==> src/rtl/fifo_sync_flags.sv <==
// Single-clock FIFO with occupancy count, almost-full/almost-empty thresholds, read-valid strobe
// and sticky overflow/underflow flags. Optional first-word-fall-through mode: define FIFO_FWFT_EN.
module fifo_sync_flags #(
  parameter int data_width   = 8,
  parameter int depth_width  = 5,
  parameter int afull_level  = (1 << depth_width) - 4,
  parameter int aempty_level = 4
) (
  input  logic                  clk,
  input  logic                  reset,
  input  logic                  wr_en,
  input  logic [data_width-1:0] wr_data,
  input  logic                  rd_en,
  output logic [data_width-1:0] rd_data,
  output logic                  rd_valid,
  output logic                  full,
  output logic                  empty,
  output logic                  almost_full,
  output logic                  almost_empty,
  output logic [depth_width:0]  count,
  output logic                  overflow,
  output logic                  underflow,
  input  logic                  clr_err
);

  localparam int DEPTH = 1 << depth_width;
  localparam int CW    = depth_width + 1;
  localparam logic [CW-1:0] DEPTH_C  = CW'(DEPTH);
  localparam logic [CW-1:0] AFULL_C  = CW'(afull_level);
  localparam logic [CW-1:0] AEMPTY_C = CW'(aempty_level);

  logic [data_width-1:0] mem [DEPTH];
  logic [data_width-1:0] rd_data_reg;
  logic [CW-1:0]         wr_ptr_reg, wr_ptr_next;
  logic [CW-1:0]         rd_ptr_reg, rd_ptr_next;
  logic [CW-1:0]         count_reg, count_next;
  logic                  full_reg, empty_reg, empty_next;
  logic                  afull_reg, aempty_reg;
  logic                  overflow_reg, underflow_reg;
  logic                  wr_accept, rd_accept, mem_rd;

  assign wr_accept   = wr_en && !full_reg;
  assign rd_accept   = rd_en && !empty_reg;
  assign wr_ptr_next = wr_ptr_reg + CW'(wr_accept);
  assign rd_ptr_next = rd_ptr_reg + CW'(mem_rd);

`ifdef FIFO_FWFT_EN
  // The head word lives in the output register; memory refills it when it is free or being popped.
  assign mem_rd     = (wr_ptr_reg != rd_ptr_reg) && (empty_reg || rd_accept);
  assign empty_next = !(mem_rd || (!empty_reg && !rd_accept));
  assign count_next = wr_ptr_next - rd_ptr_next + CW'(!empty_next);
  assign rd_valid   = !empty_reg;
`else
  logic rd_valid_reg;

  assign mem_rd     = rd_accept;
  assign count_next = wr_ptr_next - rd_ptr_next;
  assign empty_next = (count_next == '0);
  assign rd_valid   = rd_valid_reg;

  always_ff @(posedge clk) begin
    if (reset) begin
      rd_valid_reg <= 1'b0;
    end else begin
      rd_valid_reg <= rd_accept;
    end
  end
`endif

  always_ff @(posedge clk) begin
    if (reset) begin
      wr_ptr_reg    <= '0;
      rd_ptr_reg    <= '0;
      count_reg     <= '0;
      full_reg      <= 1'b0;
      empty_reg     <= 1'b1;
      afull_reg     <= 1'b0;
      aempty_reg    <= 1'b1;
      overflow_reg  <= 1'b0;
      underflow_reg <= 1'b0;
    end else begin
      wr_ptr_reg    <= wr_ptr_next;
      rd_ptr_reg    <= rd_ptr_next;
      count_reg     <= count_next;
      full_reg      <= (count_next == DEPTH_C);
      empty_reg     <= empty_next;
      afull_reg     <= (count_next >= AFULL_C);
      aempty_reg    <= (count_next <= AEMPTY_C);
      // A new error in the same cycle as clr_err keeps the flag set.
      overflow_reg  <= (wr_en && full_reg) || (overflow_reg && !clr_err);
      underflow_reg <= (rd_en && empty_reg) || (underflow_reg && !clr_err);
    end
  end

  always_ff @(posedge clk) begin
    if (!reset && wr_accept) begin
      mem[wr_ptr_reg[depth_width-1:0]] <= wr_data;
    end
  end

  always_ff @(posedge clk) begin
    if (reset) begin
      rd_data_reg <= '0;
    end else if (mem_rd) begin
      rd_data_reg <= mem[rd_ptr_reg[depth_width-1:0]];
    end
  end

  assign rd_data      = rd_data_reg;
  assign full         = full_reg;
  assign empty        = empty_reg;
  assign almost_full  = afull_reg;
  assign almost_empty = aempty_reg;
  assign count        = count_reg;
  assign overflow     = overflow_reg;
  assign underflow    = underflow_reg;

endmodule

==> config.mk <==
export PLATFORM = asap7
export DESIGN_NAME = fifo_sync_flags
export DESIGN_NICKNAME = d
export VERILOG_FILES = /design/src/rtl/fifo_sync_flags.sv
export SDC_FILE = /design/constraint.sdc
export NUM_CORES = 1
export LEC_CHECK = 0
export ABC_AREA = 1
export BUFFER_PORTS_ARGS = -buffer_cell BUFx4_ASAP7_75t_R
export CORE_MARGIN = 1
export CORE_UTILIZATION = 50
export CORNER = BC
export DETAILED_ROUTE_END_ITERATION = 12
export PLACE_DENSITY = 0.71
export SYNTH_ARGS = -nofsm -noshare
export SYNTH_HDL_FRONTEND = slang
export SYNTH_SLANG_ARGS = --single-unit
==> constraint.sdc <==
# times in ps, capacitances in fF
create_clock -name clk -period 290 [get_ports clk]
set_input_delay 29 -clock clk [delete_from_list [all_inputs] [get_ports clk]]
set_output_delay 29 -clock clk [all_outputs]
set_load 1 [all_outputs]
=== After elaboration in Yosys (flattened, before gate mapping) ===
Memories as Yosys holds them, arrays and structs flattened. A register that Yosys moved wholly into a read port is not among the register bits.
Index checks and enable logic that the tools add are counted.

* Flip-flop bits (word level): 25
* Memory bits (writable): 256
* Bits of input ports: 13
* Memories: 1

* Add/sub/neg operators: 3
* Magnitude comparators: 2
* Equal/unequal tests: 1
* Mux-type cells: 2
* Reductions and logical operators: 14

{| class="wikitable"
|+ Memories
! memory !! depth !! width !! rd ports !! clocked after memory_dff !! write ports !! RTL line !! RTL
|-
| mem || 32 || 8 || 1 || 1 || 1 || 32 || <nowiki>logic [data_width-1:0] mem [DEPTH];</nowiki>
|}

{| class="wikitable"
|+ Operators with widths
! kind !! count
|-
| $add A6 B1 Y6 || 2
|-
| $logic_and A1 B1 Y1 || 7
|-
| $eq A6 B6 Y1 const B || 1
|-
| $ge A6 B5 Y1 const B || 1
|-
| $le A6 B3 Y1 const B || 1
|-
| $logic_not A6 Y1 || 1
|-
| $sub A6 B6 Y6 || 1
|-
| $logic_not A1 Y1 || 4
|-
| $logic_or A1 B1 Y1 || 2
|-
| $mux W1 || 2
|}

=== Longest topological paths before layout ===
Gate-level depths: netlist of the first run.

* Depth in word-level cells: 5
* Depth in mapped cells: 14

=== Worst setup path before layout of the first run ===
Ideal clock, no wire load.

* Path type: register -> register
* Start: register full_reg, in the netlist full
* End: register afull_reg, in the netlist almost_full
* Setup time: 11.1 ps
* Arrival: 291.9 ps
* Required time: 278.9 ps
* Slack: -13.0 ps
* Cell stages (with the launch flop): 13
* Path buffers: 0
* Clock period less this slack: 303.0 ps
* Cell sequence: DFFHQNx1 > NAND2x2 > NOR2x1 > XOR2x2 > INVx1 > FAx1 > FAx1 > INVx1 > FAx1 > NOR2x1 > AND2x2 > NAND3x1 > OAI21x1

* Word-level cells in the longest chain between the ends: 5

{| class="wikitable"
|+ Ends and longest elaborated chain
! item !! RTL line !! RTL
|-
| from (decl) || 37 || <nowiki>logic full_reg, empty_reg, empty_next;</nowiki>
|-
| from (signal assigned) || 85 || <nowiki>full_reg <= (count_next == DEPTH_C);</nowiki>
|-
| $logic_not A1 Y1 || 42 || <nowiki>assign wr_accept = wr_en && !full_reg;</nowiki>
|-
| $logic_and A1 B1 Y1 || 42 ||
|-
| $add A6 B1 Y6 || 44 || <nowiki>assign wr_ptr_next = wr_ptr_reg + CW'(wr_accept);</nowiki>
|-
| $sub A6 B6 Y6 || 57 || <nowiki>assign count_next = wr_ptr_next - rd_ptr_next;</nowiki>
|-
| $ge A6 B5 Y1 || 87 || <nowiki>afull_reg <= (count_next >= AFULL_C);</nowiki>
|-
| to (signal assigned) || 87 ||
|-
| to (decl) || 38 || <nowiki>logic afull_reg, aempty_reg;</nowiki>
|}

No other way between the ends.
A chain may end at the register's enable or synchronous reset.

==> results of run 1 <==
power groups by stage:
stage | Combinational (mW) | Clock (mW) | Sequential, mW
3_3_place_gp | 1.21 | 0 | 1.81
5_1_grt | 1.29 | 1.28 | 1.76
6_report | 1.24 | 1.22 | 1.76
4_1_cts | 1.23 | 1.22 | 1.76
2_1_floorplan | 1.04 | 0 | 1.80
3_5_place_dp | 1.21 | 0 | 1.81
what timing repair did:
action,in CTS,in global routing
hold endpoints to repair,154,2
hold buffers,16,1
setup buffers,1,1
gates resized for setup,0,6
pin swaps,1,3
endpoints found under the setup margin,2,6
per-layer routing:
| metal | share of wire, % | up-vias | routed length (um) | track usage (%) |
|---|---|---|---|---|
| M2 | 43 | 7599 | 1880 | 27.4 |
| M3 | 46 | 614 | 1970 | 19.6 |
| M4 | 9.3 | 63 | 403 | 2.14 |
| M6 | 0 | 0 | 0 | 0 |
| M7 | 0 | - | 0 | 0 |
| M5 | 1.6 | 0 | 70 | 1.86 |
| M1 | - | 5417 | - | - |
synthesized netlist by cell type, drive strengths merged:
library cell	instances	area share [%]
DFFHQN	289	41
INV	168	3.6
OA21	215	11
AND2	57	2.4
XNOR2	1	0.085
BUF	116	4.4
NOR2	204	8.6
NAND3	3	0.30
AOI21	11	0.62
XOR2	14	1.1
NAND2	186	8.3
AO22	2	0.13
NOR3	3	0.36
AO21	284	12
AND3	12	0.56
MAJ	1	0.064
FA	3	0.30
OAI22	37	2.6
AND5	2	0.28
OAI21	49	2.8
cell families (layout without fill, tap and decap cells):
family,Yosys count,count (layout),share of synthesized area (%)
compound gates,598,598,28.8
flops,289,289,40.8
simple gates,467,467,20.8
fa+ha+maj,4,4,0.360
xor+xnor,15,15,1.17
buf+inv,284,337,8.07
worst max-delay path, stage by stage, from the launching register on:
cell and delay, ps:
DFFHQNx3 53, BUFx6f 25, BUFx12f 24, AND2x2 44, OAI22x1 11, NAND2x1 8
AO21x1 18, AO21x1 17, AND2x2 16, AOI21x1 8
final timing paths:
path,end,from,depth (start not counted),slack (ps)
max,rd_data[2],rd_ptr_reg[0],9,-5
min reg2reg,mem[26][3],mem[26][3],2,44
max reg2reg,rd_data[2],rd_ptr_reg[0],9,-5
min,mem[7][6],wr_data[6],3,4
cell type report:
| class | count | area (sq um) |
|---|---|---|
| inverters | 168 | 7.52 |
| clock buffers | 62 | 8.28 |
| well taps | 148 | 4.32 |
| fillers | 2064 | 184 |
| flip-flops and latches | 289 | 84.3 |
| multi-input cells | 1084 | 106 |
| repair buffers | 107 | 10.4 |
==> report_table.html, run 1 <==
<table>
<tr><th>Metric</th><th>Value</th></tr>
<tr><th colspan="2">Critical path</th></tr>
<tr><td>Type of element capturing the critical path</td><td>flop</td></tr>
<tr><td>Max FO, Critical Path</td><td>63</td></tr>
<tr><td>Required time worst endpoint</td><td>349 ps</td></tr>
<tr><td>Kind of start point of the critical path</td><td>flop</td></tr>
<tr><td>Endpoint arrival time on the critical path</td><td>354 ps</td></tr>
<tr><td>Worst setup path category</td><td>flop to flop</td></tr>
<tr><th colspan="2">Detailed routing</th></tr>
<tr><td>Via count</td><td>13700</td></tr>
<tr><td>Post-DRT Antenna Nets</td><td>0</td></tr>
<tr><td>Per-cell routed wire length</td><td>2.33 um</td></tr>
<tr><td>DR DRC count</td><td>0</td></tr>
<tr><td>Per-cell via count in the routed design</td><td>7.37</td></tr>
<tr><td>Starting DRC count in detailed routing</td><td>252</td></tr>
<tr><td>Initial DRT Pass Iterations</td><td>4</td></tr>
<tr><td>Total wire length</td><td>4.33 mm</td></tr>
<tr><th colspan="2">Floorplan</th></tr>
<tr><td>Die Area</td><td>498 sq um</td></tr>
<tr><td>Initial core utilization</td><td>51.1%</td></tr>
<tr><td>Std-Cell Rows</td><td>74</td></tr>
<tr><td>Placeable core region</td><td>405 sq um</td></tr>
<tr><td>Top-Level Pins</td><td>34</td></tr>
<tr><td>Horizontal die dimension</td><td>22.3 um</td></tr>
<tr><td>Die extent in y</td><td>22.3 um</td></tr>
<tr><th colspan="2">Placement</th></tr>
<tr><td>Instance area at placement</td><td>211 sq um</td></tr>
<tr><td>Number of buffers inserted by port buffering</td><td>33</td></tr>
<tr><td>Post-placement setup slack</td><td>-6.41 ps</td></tr>
<tr><td>Post-detailed-placement half-perimeter wirelength</td><td>2.71 mm</td></tr>
<tr><td>GP Congestion</td><td>0.585</td></tr>
<tr><td>Instance count after placement with tap cells included</td><td>1777</td></tr>
<tr><th colspan="2">Yosys</th></tr>
<tr><td>Sequential element share of the synthesized area</td><td>40.8%</td></tr>
<tr><td>Synthesized netlist cell count</td><td>1657</td></tr>
<tr><td>Average size of a mapped cell</td><td>0.125 sq um</td></tr>
<tr><td>Net count after synthesis</td><td>1673</td></tr>
<tr><td>Library cells used by synthesis</td><td>30</td></tr>
<tr><td>Register bit count reported by yosys</td><td>289</td></tr>
<tr><td>Total standard cell area after synthesis</td><td>207 sq um</td></tr>
<tr><td>Total number of yosys warnings</td><td>1</td></tr>
<tr><th colspan="2">Final layout</th></tr>
<tr><td>Final cell count without fillers</td><td>1858</td></tr>
<tr><td>Leading cell types in the layout, fill and taps excluded</td><td>DFFHQNx1, AO21x1, OA21x2, NOR2x1, NAND2x1</td></tr>
<tr><td>Total non-filler cell area in the finished layout</td><td>221 sq um</td></tr>
<tr><td>Final core utilization</td><td>54.5%</td></tr>
<tr><td>Antenna Diode Count</td><td>0</td></tr>
<tr><td>Synth-to-layout area growth</td><td>6.76%</td></tr>
<tr><td>Leading cell type in the layout, fill and taps excluded</td><td>DFFHQNx1</td></tr>
<tr><td>Number of flip-flops in the largest register</td><td>256</td></tr>
<tr><td>Share of post-route cells with drive strength above 1</td><td>28.6%</td></tr>
<tr><td>Total Nets Final</td><td>1701</td></tr>
<tr><th colspan="2">STA</th></tr>
<tr><td>Least setup slack across all paths after layout</td><td>-4.68 ps</td></tr>
<tr><td>Count of endpoints failing hold in the final timing report</td><td>0</td></tr>
<tr><td>RSZ-0062 raised after global routing</td><td>yes</td></tr>
<tr><td>Worst clock skew</td><td>4.71 ps</td></tr>
<tr><td>Sum of negative setup slack</td><td>-9.67 ps</td></tr>
<tr><td>Tightest slew margin relative to the limit</td><td>46.6%</td></tr>
<tr><td>Maximum clock rate</td><td>3.39 GHz</td></tr>
<tr><td>Final count of pins violating max slew</td><td>0</td></tr>
<tr><td>Final Setup Violations</td><td>3</td></tr>
<tr><td>Post-route clock period utilization</td><td>102%</td></tr>
<tr><td>Time the worst path needs with I/O delays and setup</td><td>295 ps</td></tr>
<tr><td>Worst slew pin tran</td><td>171 ps</td></tr>
<tr><td>Smallest hold slack</td><td>4.32 ps</td></tr>
<tr><th colspan="2">Power and ir drop</th></tr>
<tr><td>Worst-case vdd ir drop</td><td>6.76 mV</td></tr>
<tr><td>Leakage component of the power</td><td>155 nW</td></tr>
<tr><td>Design Power</td><td>4.22 mW</td></tr>
<tr><td>P_int</td><td>2.99 mW</td></tr>
<tr><td>Combinational group share of total power</td><td>29.4%</td></tr>
<tr><td>Net switching power</td><td>1.22 mW</td></tr>
<tr><td>Power per cell area</td><td>19100 mW/mm^2</td></tr>
<tr><td>Sequential cell fraction of total power</td><td>41.7%</td></tr>
<tr><td>Relative contribution of the clock network to total power</td><td>28.8%</td></tr>
<tr><td>Switching share of power</td><td>29.0%</td></tr>
<tr><th colspan="2">CTS</th></tr>
<tr><td>Number of levels in the clock H-tree</td><td>2</td></tr>
<tr><td>TritonCTS clock tree</td><td>built</td></tr>
<tr><td>Clock insertion delay at the later pin of the skew report</td><td>72 ps</td></tr>
<tr><td>Clock net sink count</td><td>289</td></tr>
<tr><td>Clock Tree Root</td><td>BUFx4</td></tr>
<tr><td>Clk pin slew, worst setup/hold paths</td><td>12 ps</td></tr>
<tr><td>Clock buffer count from CTS</td><td>35</td></tr>
<tr><td>Clock Tree Buf Depth</td><td>3</td></tr>
<tr><th colspan="2">Global routing</th></tr>
<tr><td>Total routing resource utilization after global routing</td><td>10.4%</td></tr>
<tr><td>Global-route wire length before repair</td><td>6.65 mm</td></tr>
<tr><td>Largest net degree at the start of global routing</td><td>66</td></tr>
<tr><td>Congestion Overflow GR</td><td>0</td></tr>
<tr><td>Vias in the first global route</td><td>12000</td></tr>
<tr><th colspan="2">Job</th></tr>
<tr><td>Maximum capacitance violations</td><td>0</td></tr>
<tr><th colspan="2">Worst hold path</th></tr>
<tr><td>Class of the most critical hold timing path</td><td>input port to flop</td></tr>
<tr><th colspan="2">Outcome</th></tr>
<tr><td>Outcome</td><td>finished, violations left</td></tr>
<tr><td>Violated checks</td><td>setup timing</td></tr>
</table>
No activity file was read; power rests on OpenSTA's default activity.
==> run 2, diff against run 1 <==
--- a/config.mk
+++ b/config.mk
@@ -5,7 +5,6 @@
 export SDC_FILE = /design/constraint.sdc
 export NUM_CORES = 1
 export LEC_CHECK = 0
-export ABC_AREA = 1
 export BUFFER_PORTS_ARGS = -buffer_cell BUFx4_ASAP7_75t_R
 export CORE_MARGIN = 1
 export CORE_UTILIZATION = 50
==> report_table.html, run 2 <==
<table>
<tr><th>Metric</th><th>Value</th></tr>
<tr><th colspan="2">Detailed routing</th></tr>
<tr><td>Via count</td><td>12800</td></tr>
<tr><td>Post-DRT Antenna Nets</td><td>0</td></tr>
<tr><td>Per-cell via count in the routed design</td><td>7.59</td></tr>
<tr><td>DR DRC count</td><td>0</td></tr>
<tr><td>Per-cell routed wire length</td><td>2.37 um</td></tr>
<tr><td>Total wire length</td><td>4.00 mm</td></tr>
<tr><td>Initial DRT Pass Iterations</td><td>5</td></tr>
<tr><td>Starting DRC count in detailed routing</td><td>221</td></tr>
<tr><th colspan="2">STA</th></tr>
<tr><td>Tightest slew margin relative to the limit</td><td>58.0%</td></tr>
<tr><td>Post-route clock period utilization</td><td>97.6%</td></tr>
<tr><td>Sum of negative setup slack</td><td>0 ps</td></tr>
<tr><td>RSZ-0062 raised after global routing</td><td>no</td></tr>
<tr><td>Count of endpoints failing hold in the final timing report</td><td>0</td></tr>
<tr><td>Final count of pins violating max slew</td><td>0</td></tr>
<tr><td>Final Setup Violations</td><td>0</td></tr>
<tr><td>Time the worst path needs with I/O delays and setup</td><td>283 ps</td></tr>
<tr><td>Maximum clock rate</td><td>3.53 GHz</td></tr>
<tr><td>Smallest hold slack</td><td>5.46 ps</td></tr>
<tr><td>Worst slew pin tran</td><td>134 ps</td></tr>
<tr><td>Worst clock skew</td><td>4.18 ps</td></tr>
<tr><th colspan="2">Yosys</th></tr>
<tr><td>Most used standard cell by instance count after synthesis</td><td>DFFHQNx1</td></tr>
<tr><td>Total standard cell area after synthesis</td><td>193 sq um</td></tr>
<tr><td>Synth top area cells</td><td>DFFHQNx1, NOR2x1, AO21x1, NAND2x1, OA211x2</td></tr>
<tr><td>Register bit count reported by yosys</td><td>289</td></tr>
<tr><td>Library cells used by synthesis</td><td>31</td></tr>
<tr><td>Synthesized netlist cell count</td><td>1509</td></tr>
<tr><td>Top post-synthesis cells by count</td><td>DFFHQNx1, NOR2x1, AO21x1, NAND2x1, BUFx2</td></tr>
<tr><td>Dominant synthesized flop cell</td><td>DFFHQNx1</td></tr>
<tr><td>Async set or reset register ratio after synthesis</td><td>0%</td></tr>
<tr><td>Net count after synthesis</td><td>1525</td></tr>
<tr><td>Biggest area consumer among synthesized cells</td><td>DFFHQNx1</td></tr>
<tr><td>Total number of yosys warnings</td><td>1</td></tr>
<tr><td>Fraction of post-synthesis cell area in the top cell type by area</td><td>43.8%</td></tr>
<tr><td>Average size of a mapped cell</td><td>0.128 sq um</td></tr>
<tr><td>Sequential element share of the synthesized area</td><td>43.8%</td></tr>
<tr><th colspan="2">Floorplan</th></tr>
<tr><td>Std-Cell Rows</td><td>72</td></tr>
<tr><td>Top-Level Pins</td><td>34</td></tr>
<tr><td>Initial core utilization</td><td>50.7%</td></tr>
<tr><td>Placeable core region</td><td>380 sq um</td></tr>
<tr><td>Horizontal die dimension</td><td>21.6 um</td></tr>
<tr><td>Die extent in y</td><td>21.6 um</td></tr>
<tr><td>Die Area</td><td>468 sq um</td></tr>
<tr><th colspan="2">Critical path</th></tr>
<tr><td>Critical path, cell by cell</td><td>BUFx3 -&gt; BUFx8 -&gt; BUFx12f -&gt; AND2x2 -&gt; AOI21x1 -&gt; AO32x1 -&gt; OR3x1 -&gt; AO22x1 -&gt; OR3x1 -&gt; OA211x2</td></tr>
<tr><td>Largest stage delay on the critical path</td><td>48 ps</td></tr>
<tr><td>Setup slack of the worst register-to-register path</td><td>7 ps</td></tr>
<tr><td>Count of buffer and inverter cells on the critical path</td><td>3</td></tr>
<tr><td>Kind of start point of the critical path</td><td>flop</td></tr>
<tr><td>Cell repeated most along the worst path</td><td>OR3x1</td></tr>
<tr><td>Worst setup path category</td><td>flop to flop</td></tr>
<tr><td>Dominant delay contributor by cell family on the critical path</td><td>compound AO/OA/AOI/OAI gates</td></tr>
<tr><td>Endpoint arrival time on the critical path</td><td>352 ps</td></tr>
<tr><td>Slowest stage cell, crit path</td><td>DFFHQNx3</td></tr>
<tr><td>Required time worst endpoint</td><td>359 ps</td></tr>
<tr><td>Type of element capturing the critical path</td><td>flop</td></tr>
<tr><td>Max FO, Critical Path</td><td>46</td></tr>
<tr><th colspan="2">CTS</th></tr>
<tr><td>TritonCTS clock tree</td><td>built</td></tr>
<tr><td>Clock Tree Root</td><td>BUFx4</td></tr>
<tr><td>Clock buffer count from CTS</td><td>35</td></tr>
<tr><td>Clk pin slew, worst setup/hold paths</td><td>11 ps</td></tr>
<tr><td>Clock Tree Buf Depth</td><td>3</td></tr>
<tr><td>Clock insertion delay at the later pin of the skew report</td><td>72 ps</td></tr>
<tr><td>Clock net sink count</td><td>289</td></tr>
<tr><td>Number of levels in the clock H-tree</td><td>2</td></tr>
<tr><th colspan="2">Final layout</th></tr>
<tr><td>Synth-to-layout area growth</td><td>7.07%</td></tr>
<tr><td>Total Nets Final</td><td>1538</td></tr>
<tr><td>Antenna Diode Count</td><td>0</td></tr>
<tr><td>Share of post-route cells with drive strength above 1</td><td>23.9%</td></tr>
<tr><td>Total non-filler cell area in the finished layout</td><td>206 sq um</td></tr>
<tr><td>Number of flip-flops in the largest register</td><td>256</td></tr>
<tr><td>Leading cell types in the layout, fill and taps excluded</td><td>DFFHQNx1, NOR2x1, AO21x1, NAND2x1, INVx1</td></tr>
<tr><td>Leading cell type in the layout, fill and taps excluded</td><td>DFFHQNx1</td></tr>
<tr><th colspan="2">Job</th></tr>
<tr><td>Maximum capacitance violations</td><td>0</td></tr>
<tr><th colspan="2">Power and ir drop</th></tr>
<tr><td>Power per cell area</td><td>18200 mW/mm^2</td></tr>
<tr><td>Worst-case vdd ir drop</td><td>5.31 mV</td></tr>
<tr><td>Leakage component of the power</td><td>138 nW</td></tr>
<tr><th colspan="2">Placement</th></tr>
<tr><td>GP Congestion</td><td>0.595</td></tr>
<tr><td>Number of buffers inserted by port buffering</td><td>33</td></tr>
<tr><td>Post-detailed-placement half-perimeter wirelength</td><td>2.48 mm</td></tr>
<tr><td>Instance area at placement</td><td>196 sq um</td></tr>
<tr><th colspan="2">Global routing</th></tr>
<tr><td>Vias in the first global route</td><td>11400</td></tr>
<tr><td>Global-route wire length before repair</td><td>6.03 mm</td></tr>
<tr><td>Total routing resource utilization after global routing</td><td>10.2%</td></tr>
<tr><td>Largest net degree at the start of global routing</td><td>108</td></tr>
<tr><td>Congestion Overflow GR</td><td>0</td></tr>
<tr><th colspan="2">Outcome</th></tr>
<tr><td>Outcome</td><td>complete, no violations</td></tr>
<tr><th colspan="2">Worst hold path</th></tr>
<tr><td>Class of the most critical hold timing path</td><td>input port to flop</td></tr>
</table>
==> run 2: cell types whose count changed after synthesis, sizes merged, moves of 47 or more <==
cell	before	now
INV	168	108
OA211	0	74
AO21	284	215
OR3	0	48
OAI21	49	2
OA21	215	73
==> run 2: layout make-up <==
type	instances	area [sq um]
Fill cell	1857	174
Multi-Input combinational cell	997	95.1
Sequential cell	289	84.3
Timing Repair Buffer	91	9.46
Clock buffer	59	8.34
Inverter	108	4.77
Tap cell	144	4.20
==> run 2: report_power, final <==
group | switching [mW] | leakage [nW] | internal [mW]
registers | 0.0673 | 38.1 | 1.71
clock network | 0.533 | 6.88 | 0.696
logic | 0.364 | 93.4 | 0.390
==> run 2: logic make-up (layout without fill, tap and decap cells) <==
| family | after synthesis | count (layout) | synth area share [%] |
|---|---|---|---|
| buf+inv | 223 | 258 | 6.87 |
| compound gates | 430 | 430 | 22.5 |
| simple gates | 547 | 547 | 25.1 |
| fa+ha+maj | 3 | 3 | 0.318 |
| xor+xnor | 17 | 17 | 1.43 |
| flops | 289 | 289 | 43.8 |
==> run 2: stage by stage <==
step,setup slack [ps],utilization (%),total power [mW],instances
after global placement,0.937,51.5,2.54,1608
after global routing,1.11,54.3,3.85,1688
after floorplan,-25.1,-,2.43,1509
final,6.95,54.3,3.76,1688
after detailed placement,-2.33,51.5,2.54,1608
after CTS,5.25,54.0,3.74,1682
==> run 2: final timing paths <==
path                 start          to  cells after the start
min reg2reg     mem[28][4]  mem[28][4]                      2
min                  wr_en    overflow                      4
max          rd_ptr_reg[0]  rd_data[6]                     10
max reg2reg  rd_ptr_reg[0]  rd_data[6]                     10
==> run 2: routing by layer <==
layer	GRT usage, %	wire length, um	up-vias
M6	0	0	0
M2	25.8	1650	7045
M5	1.74	67	0
M3	19.9	1880	678
M1	-	-	5030
M4	2.61	404	58
M7	0	0	-
==> run 2: worst reg2reg max path, stage by stage, from the launching register on <==
cell,delay (ps)
DFFHQNx3,48
BUFx3,17
BUFx8,28
BUFx12f,53
AND2x2,20
AOI21x1,6
AO32x1,26
OR3x1,20
AO22x1,19
OR3x1,20
OA211x2,25
==> run 2: what timing repair did <==
action,in CTS,in global routing
pin swaps,1,7
gates cloned,0,2
setup buffers,1,2
hold buffers,14,2
endpoints found under the setup margin,1,9
hold endpoints to repair,128,2
resized for setup,0,9
